[config.mk]
export PLATFORM = ihp-sg13g2
export DESIGN_NAME = aead_frame_splitter_flat
export DESIGN_NICKNAME = d
export VERILOG_FILES = /design/src/rtl/aead_frame_splitter_if.sv /design/src/rtl/aead_frame_splitter.sv /design/src/flat_wrapper.sv
export SDC_FILE = /design/constraint.sdc
export NUM_CORES = 1
export LEC_CHECK = 0
export BUFFER_PORTS_ARGS = -buffer_cell sg13g2_buf_2
export CORE_ASPECT_RATIO = 1.4
export CORE_MARGIN = 17
export CORE_UTILIZATION = 45
export CTS_BUF_LIST = sg13g2_buf_8
export DETAILED_ROUTE_END_ITERATION = 10
export GPL_TIMING_DRIVEN = 0
export PLACE_DENSITY_LB_ADDON = 0.05
export SKIP_LAST_GASP = 1
export SLEW_MARGIN = 20
export SYNTH_ARGS = -nofsm -noshare
export SYNTH_HDL_FRONTEND = slang
export SYNTH_SLANG_ARGS = --single-unit
export TNS_END_PERCENT = 10
[constraint.sdc]
create_clock -name clk -period 3.35 [get_ports clk]
set_input_delay 0 -clock clk [delete_from_list [all_inputs] [get_ports clk]]
set_output_delay 0 -clock clk [all_outputs]
set_load 0.02 [all_outputs]
[src/rtl/aead_frame_splitter_if.sv]
// Stream bundle for aead_frame_splitter: one received frame stream in, AAD and
// ciphertext streams out. The splitter uses the slave modport; the environment
// feeding frames and sinking the split streams uses the master modport.
interface aead_frame_splitter_if;
  logic [31:0] in_data;
  logic        in_valid;
  logic        in_ready;

  logic [31:0] aad_data;
  logic [3:0]  aad_keep;
  logic        aad_valid;
  logic        aad_last;
  logic        aad_ready;

  logic [31:0] ct_data;
  logic [3:0]  ct_keep;
  logic        ct_valid;
  logic        ct_last;
  logic        ct_ready;

  modport master (
    output in_data, in_valid,
    input  in_ready,
    input  aad_data, aad_keep, aad_valid, aad_last,
    output aad_ready,
    input  ct_data, ct_keep, ct_valid, ct_last,
    output ct_ready
  );

  modport slave (
    input  in_data, in_valid,
    output in_ready,
    output aad_data, aad_keep, aad_valid, aad_last,
    input  aad_ready,
    output ct_data, ct_keep, ct_valid, ct_last,
    input  ct_ready
  );
endinterface

[src/rtl/aead_frame_splitter.sv]
// Splits a received AEAD frame (AAD words, CT words, 4 tag words) into separate
// AAD and ciphertext streams and captures the 128-bit Poly1305 tag.
// Optional macro SPLITTER_TAG_CMP_EN builds a registered received-vs-expected
// tag comparator; without it tag_match is tied low and expected_tag is unused.
module aead_frame_splitter (
  input  logic                        clk,
  input  logic                        rst,
  input  logic                        chip_enable,
  input  logic                        start,
  input  logic [15:0]                 aad_len,
  input  logic [15:0]                 ct_len,
  aead_frame_splitter_if.slave        bus,
  output logic [127:0]                tag,
  output logic                        tag_valid,
  input  logic [127:0]                expected_tag,
  output logic                        tag_match,
  output logic                        busy,
  output logic                        done
);

  typedef enum logic [1:0] {StIdle, StAad, StCt, StTag} state_e;

  state_e       state_q, state_d;
  logic [15:0]  aad_len_q, aad_len_d;
  logic [15:0]  ct_len_q, ct_len_d;
  logic [15:0]  cnt_q, cnt_d;
  logic [127:0] tag_q, tag_d;
  logic         tag_valid_q, tag_valid_d;
  logic         done_q, done_d;
  logic [16:0]  aad_words, ct_words;
  logic         aad_is_last, ct_is_last;
  logic         start_acc, tag_last;

  // Keep mask for a field's final word; a multiple of 4 fills the word.
  function automatic logic [3:0] last_keep(input logic [1:0] rem);
    logic [3:0] k;
    unique case (rem)
      2'd0: k = 4'b1111;
      2'd1: k = 4'b0001;
      2'd2: k = 4'b0011;
      default: k = 4'b0111;
    endcase
    return k;
  endfunction

  assign aad_words   = ({1'b0, aad_len_q} + 17'd3) >> 2;
  assign ct_words    = ({1'b0, ct_len_q} + 17'd3) >> 2;
  assign aad_is_last = ({1'b0, cnt_q} == aad_words - 17'd1);
  assign ct_is_last  = ({1'b0, cnt_q} == ct_words - 17'd1);

  assign tag       = tag_q;
  assign tag_valid = tag_valid_q;
  assign done      = done_q;
  assign busy      = (state_q != StIdle);

  // State, latched lengths, word counter, tag and end-of-frame pulses.
  always_ff @(posedge clk or posedge rst) begin
    if (rst) begin
      state_q     <= StIdle;
      aad_len_q   <= '0;
      ct_len_q    <= '0;
      cnt_q       <= '0;
      tag_q       <= '0;
      tag_valid_q <= 1'b0;
      done_q      <= 1'b0;
    end else begin
      state_q     <= state_d;
      aad_len_q   <= aad_len_d;
      ct_len_q    <= ct_len_d;
      cnt_q       <= cnt_d;
      tag_q       <= tag_d;
      tag_valid_q <= tag_valid_d;
      done_q      <= done_d;
    end
  end

  // Next state and zero-latency stream routing; a channel is driven only in its own state.
  always_comb begin
    state_d       = state_q;
    aad_len_d     = aad_len_q;
    ct_len_d      = ct_len_q;
    cnt_d         = cnt_q;
    tag_d         = tag_q;
    tag_valid_d   = 1'b0;
    done_d        = 1'b0;
    start_acc     = 1'b0;
    tag_last      = 1'b0;
    bus.in_ready  = 1'b0;
    bus.aad_data  = '0;
    bus.aad_keep  = '0;
    bus.aad_valid = 1'b0;
    bus.aad_last  = 1'b0;
    bus.ct_data   = '0;
    bus.ct_keep   = '0;
    bus.ct_valid  = 1'b0;
    bus.ct_last   = 1'b0;

    unique case (state_q)
      StIdle: begin
        if (chip_enable && start) begin
          start_acc = 1'b1;
          aad_len_d = aad_len;
          ct_len_d  = ct_len;
          cnt_d     = '0;
          tag_d     = '0;
          if (aad_len != 16'd0)     state_d = StAad;
          else if (ct_len != 16'd0) state_d = StCt;
          else                      state_d = StTag;
        end
      end
      StAad: begin
        bus.aad_data  = bus.in_data;
        bus.aad_valid = chip_enable & bus.in_valid;
        bus.aad_last  = aad_is_last;
        bus.aad_keep  = aad_is_last ? last_keep(aad_len_q[1:0]) : 4'b1111;
        bus.in_ready  = chip_enable & bus.aad_ready;
        if (chip_enable && bus.in_valid && bus.aad_ready) begin
          if (aad_is_last) begin
            cnt_d   = '0;
            state_d = (ct_len_q != 16'd0) ? StCt : StTag;
          end else begin
            cnt_d = cnt_q + 16'd1;
          end
        end
      end
      StCt: begin
        bus.ct_data  = bus.in_data;
        bus.ct_valid = chip_enable & bus.in_valid;
        bus.ct_last  = ct_is_last;
        bus.ct_keep  = ct_is_last ? last_keep(ct_len_q[1:0]) : 4'b1111;
        bus.in_ready = chip_enable & bus.ct_ready;
        if (chip_enable && bus.in_valid && bus.ct_ready) begin
          if (ct_is_last) begin
            cnt_d   = '0;
            state_d = StTag;
          end else begin
            cnt_d = cnt_q + 16'd1;
          end
        end
      end
      StTag: begin
        bus.in_ready = chip_enable;
        if (chip_enable && bus.in_valid) begin
          unique case (cnt_q[1:0])
            2'd0: tag_d[31:0]   = bus.in_data;
            2'd1: tag_d[63:32]  = bus.in_data;
            2'd2: tag_d[95:64]  = bus.in_data;
            default: tag_d[127:96] = bus.in_data;
          endcase
          if (cnt_q[1:0] == 2'd3) begin
            tag_last    = 1'b1;
            tag_valid_d = 1'b1;
            done_d      = 1'b1;
            cnt_d       = '0;
            state_d     = StIdle;
          end else begin
            cnt_d = cnt_q + 16'd1;
          end
        end
      end
      default: state_d = StIdle;
    endcase
  end

`ifdef SPLITTER_TAG_CMP_EN
  logic tag_match_q, tag_match_d;

  // Compare the fully assembled tag as the last word lands; hold until next start.
  always_comb begin
    tag_match_d = tag_match_q;
    if (start_acc) begin
      tag_match_d = 1'b0;
    end else if (tag_last) begin
      tag_match_d = ({bus.in_data, tag_q[95:0]} == expected_tag);
    end
  end

  // Registered compare result.
  always_ff @(posedge clk or posedge rst) begin
    if (rst) tag_match_q <= 1'b0;
    else     tag_match_q <= tag_match_d;
  end

  assign tag_match = tag_match_q;
`else
  logic unused_cmp;
  assign unused_cmp = ^{expected_tag, start_acc, tag_last};
  assign tag_match  = 1'b0;
`endif

endmodule

[src/flat_wrapper.sv]
// flat-port wrapper written by rule: the top's interface ports become plain ports
module aead_frame_splitter_flat 
  (clk, rst, chip_enable, start, aad_len, ct_len, tag, tag_valid, expected_tag, tag_match, busy, done, bus_in_data, bus_in_valid, bus_in_ready, bus_aad_data, bus_aad_keep, bus_aad_valid, bus_aad_last, bus_aad_ready, bus_ct_data, bus_ct_keep, bus_ct_valid, bus_ct_last, bus_ct_ready);
  aead_frame_splitter_if bus_i ();
  input  logic clk;
  input  logic rst;
  input  logic chip_enable;
  input  logic start;
  input  logic [15:0] aad_len;
  input  logic [15:0] ct_len;
  output logic [127:0] tag;
  output logic tag_valid;
  input  logic [127:0] expected_tag;
  output logic tag_match;
  output logic busy;
  output logic done;
  input wire logic [$bits(bus_i.in_data)-1:0] bus_in_data;
  input wire logic [$bits(bus_i.in_valid)-1:0] bus_in_valid;
  output wire logic [$bits(bus_i.in_ready)-1:0] bus_in_ready;
  output wire logic [$bits(bus_i.aad_data)-1:0] bus_aad_data;
  output wire logic [$bits(bus_i.aad_keep)-1:0] bus_aad_keep;
  output wire logic [$bits(bus_i.aad_valid)-1:0] bus_aad_valid;
  output wire logic [$bits(bus_i.aad_last)-1:0] bus_aad_last;
  input wire logic [$bits(bus_i.aad_ready)-1:0] bus_aad_ready;
  output wire logic [$bits(bus_i.ct_data)-1:0] bus_ct_data;
  output wire logic [$bits(bus_i.ct_keep)-1:0] bus_ct_keep;
  output wire logic [$bits(bus_i.ct_valid)-1:0] bus_ct_valid;
  output wire logic [$bits(bus_i.ct_last)-1:0] bus_ct_last;
  input wire logic [$bits(bus_i.ct_ready)-1:0] bus_ct_ready;
  assign bus_i.in_data = bus_in_data;
  assign bus_i.in_valid = bus_in_valid;
  assign bus_in_ready = bus_i.in_ready;
  assign bus_aad_data = bus_i.aad_data;
  assign bus_aad_keep = bus_i.aad_keep;
  assign bus_aad_valid = bus_i.aad_valid;
  assign bus_aad_last = bus_i.aad_last;
  assign bus_i.aad_ready = bus_aad_ready;
  assign bus_ct_data = bus_i.ct_data;
  assign bus_ct_keep = bus_i.ct_keep;
  assign bus_ct_valid = bus_i.ct_valid;
  assign bus_ct_last = bus_i.ct_last;
  assign bus_i.ct_ready = bus_ct_ready;
  aead_frame_splitter u_core (.clk(clk), .rst(rst), .chip_enable(chip_enable), .start(start), .aad_len(aad_len), .ct_len(ct_len), .bus(bus_i), .tag(tag), .tag_valid(tag_valid), .expected_tag(expected_tag), .tag_match(tag_match), .busy(busy), .done(done));
endmodule
==> impl_metrics.tcl <==
set metrics [dict create \
    status "finished, violations left" \
    violations "fanout limit" \
    cts-htree-levels 5 \
    worstPathRequired_ns 3.54 \
    io_pins 408 \
    nets 1623 \
    core-area_mm2 0.0363 \
    yosysMostFrequentCell "dfrbpq_1" \
    synth_commonest_cells "179 x dfrbpq_1, 119 x nand2_1, 107 x and2_1" \
    routedWlPerCell_um 31.8 \
    ys_types 35 \
    slew_violations 0 \
    cts_buffer_depth 3 \
    portBuffers 278 \
    ys_ff_latch 179 \
    rr_worst_depth 13 \
    synth_area_leaders "dfrbpq_1 52%, mux2_1 11%, and2_1 5.8%" \
    rr_endpoint "u_core.cnt_q[6]" \
    cts_setup_buffers 0 \
    clock_latency_ns 0.31 \
    cts.sinks 179 \
    routabilityCongestion 0.551 \
    final-seq-area_mm2 0.00877 \
    hold_viol_final 0 \
    drt_iter0_markers 561 \
    timing.final.crit_share_pct 73.5 \
    ys_warn_count 1 \
    yosysSeqAreaShare_pct 52.3 \
    initial_core_util_pct 46.2 \
    drv_fanout 1 \
    final_util_pct 61.0 \
    rsz0062_at_grt "no" \
    pwr_density_cell_mw_per_mm2 306 \
    peakVddDrop_mv 6.55 \
    antenna_found_initial 0 \
    die_x_um 197 \
    top_usage_layer "Metal2" \
    fin_tns_setup_ns 0 \
    synth_top_area_share_pct 52.3 \
    yosys.area.top_type "dfrbpq_1" \
    max_slew_margin_pct 84.9 \
    grt_use_total_pct 11.5 \
    endpoint_kind "flop" \
    grt_pass1_vias 8592 \
    tap-cell-count 0 \
    tritoncts "done" \
    cap_violations 0 \
    use_metal2_pct 30.0 \
    grtUsagemetal3_pct 16.7 \
    finalClockSkew_ns 0.00447 \
    finalInstanceArea_mm2 0.0222 \
    syn_area_per_cell_um2 17.6 \
    grt_max_degree 17 \
    critPathKind "reg2reg" \
    dpl.hpwl_mm 36.3 \
    numCtsBuffers 49 \
    netlist_instances 950 \
    arrival_ns 2.65 \
    grt_overflow_total 0 \
    vias_per_cell 6.06 \
    holdPathEnd "u_core.cnt_q[10]" \
    drc 0 \
    dpl_cell_area_mm2 0.0198 \
    path_max_fanout 8 \
    ant_nets 0 \
    ctsHoldBuffers 66 \
    synth_ff_type "dfrbpq_1" \
    global_route.usage.metal4_pct 0.738 \
    fmax_mhz 406 \
    die-area_mm2 0.0517 \
    drt-total-wl_mm 45.6 \
    hold_class "in2reg" \
    total_leakage_power_nw 1040 \
    dieHeight_um 262 \
    fin_crit_ns 2.46 \
    clk_pin_slew_ns 0.03 \
    area_delta_synth_final_pct 32.2 \
    cts_root_buffer "buf_8" \
    num_vias 8699 \
    rrSetupSlack_ns 0.89 \
    cts_resized 0 \
    syn_nets 1149 \
    drive_gt1_share_pct 24.2 \
    critPathLaunchType "flop" \
    synth.cell_area_mm2 0.0168 \
    setup-violations-final 0 \
    worst_pin_slew_ns 0.378 \
    finalHoldWorstSlack_ns 0.0989 \
    multiInputGateArea_mm2 0.00711 \
    grt_first_pass_wirelength_mm 66.3 \
    antennaDiodeCount 0 \
    drt_first_pass_iters 4 \
    min_from "chip_enable" \
    r2r_start "u_core.aad_len_q[0]" \
    hold-path-cell-count 5 \
    fp-row-count 59 \
    fillers 1884 \
]
==> worst max-delay path, cell delays in order (launching register included) <==
cell and delay, ns:
dfrbpq_1 0.18, buf_8 0.08, or4_1 0.20, buf_1 0.11
nor4_2 0.23, mux2_1 0.23, a221oi_1 0.16, nand4_1 0.32
a22oi_1 0.17, buf_4 0.16, buf_16 0.08, buf_1 0.18
o21ai_1 0.11, a21o_1 0.12
==> routing by layer <==
layer	vias to the layer above	routed length, um
Metal5	-	0
Metal2	4106	24900
Metal1	4355	-
Metal4	0	1750
Metal3	238	19000
==> worst max path at each step <==
stage | from | end | slack (ns) | cells past startpoint
finish | u_core.aad_len_q[0] | u_core.cnt_q[6] | 0.89 | 13
global route | u_core.state_q[0] | u_core.cnt_q[4] | 0.75 | 14
CTS | u_core.aad_len_q[0] | u_core.cnt_q[6] | 0.93 | 13
detailed placement | u_core.aad_len_q[0] | u_core.cnt_q[6] | 0.95 | 13
global placement | rst | u_core.tag[116] | -1.19 | 2
floorplan | rst | u_core.aad_len_q[0] | 0.10 | 1
==> through the flow <==
stage	worst slack, ns	power [mW]	cells
after floorplan	0.102	4.53	950
after global placement	-1.19	5.00	1228
after detailed placement	0.946	5.04	1307
after CTS	0.930	6.80	1435
after global routing	0.749	7.08	1435
final	0.888	6.79	1435
==> sequential cells by signal, summed over array words and instances, names as in the netlist <==
name / count
u_core.aad_len_q: 16
u_core.tag_valid: 1
u_core.cnt_q: 16
u_core.state_q: 2
u_core.ct_len_q: 16
u_core.tag: 128
==> cell families after synthesis <==
logic type	Yosys count	synth area share [%]
DFF	179	52.3
buffers and inverters	111	5.17
AOI/OAI and AO/OA	147	8.57
xor gates and xnor gates	28	2.43
muxes	100	10.8
other	1	0.0433
and+or+nand+nor	384	20.6
==> cell usage in the layout (no fill, tap or decap), types with 10 or more instances in the layout <==
cell type,n
a21o_1,10
nand3_1,16
nor2b_1,14
dlygate4sd3_1,66
nor4_1,22
buf_1,149
nand4_1,11
inv_1,41
mux2_1,100
a21oi_1,28
xnor2_1,15
nor2_1,26
nor3_1,16
xor2_1,13
dfrbpq_1,179
buf_2,284
nand2b_1,14
and2_1,107
buf_8,51
nand2_1,119
o21ai_1,91
==> area by class of cell <==
cell class / count / area share, %
sequential: 179 / 39.6
multi-input combinational: 659 / 32.1
timing repair buffer: 423 / 18.8
clock buffer: 49 / 5.22
buffer: 83 / 3.22
inverter: 28 / 0.688
clock inverter: 13 / 0.319
tie: 1 / 0.0328
==> power breakdown <==
group / switching (mW) / internal [mW]
Sequential: 0.100 / 3.21
Combinational: 0.970 / 0.784
Clock: 0.638 / 1.08
Total: 1.71 / 5.08
No activity file was read; power rests on OpenSTA's default activity.
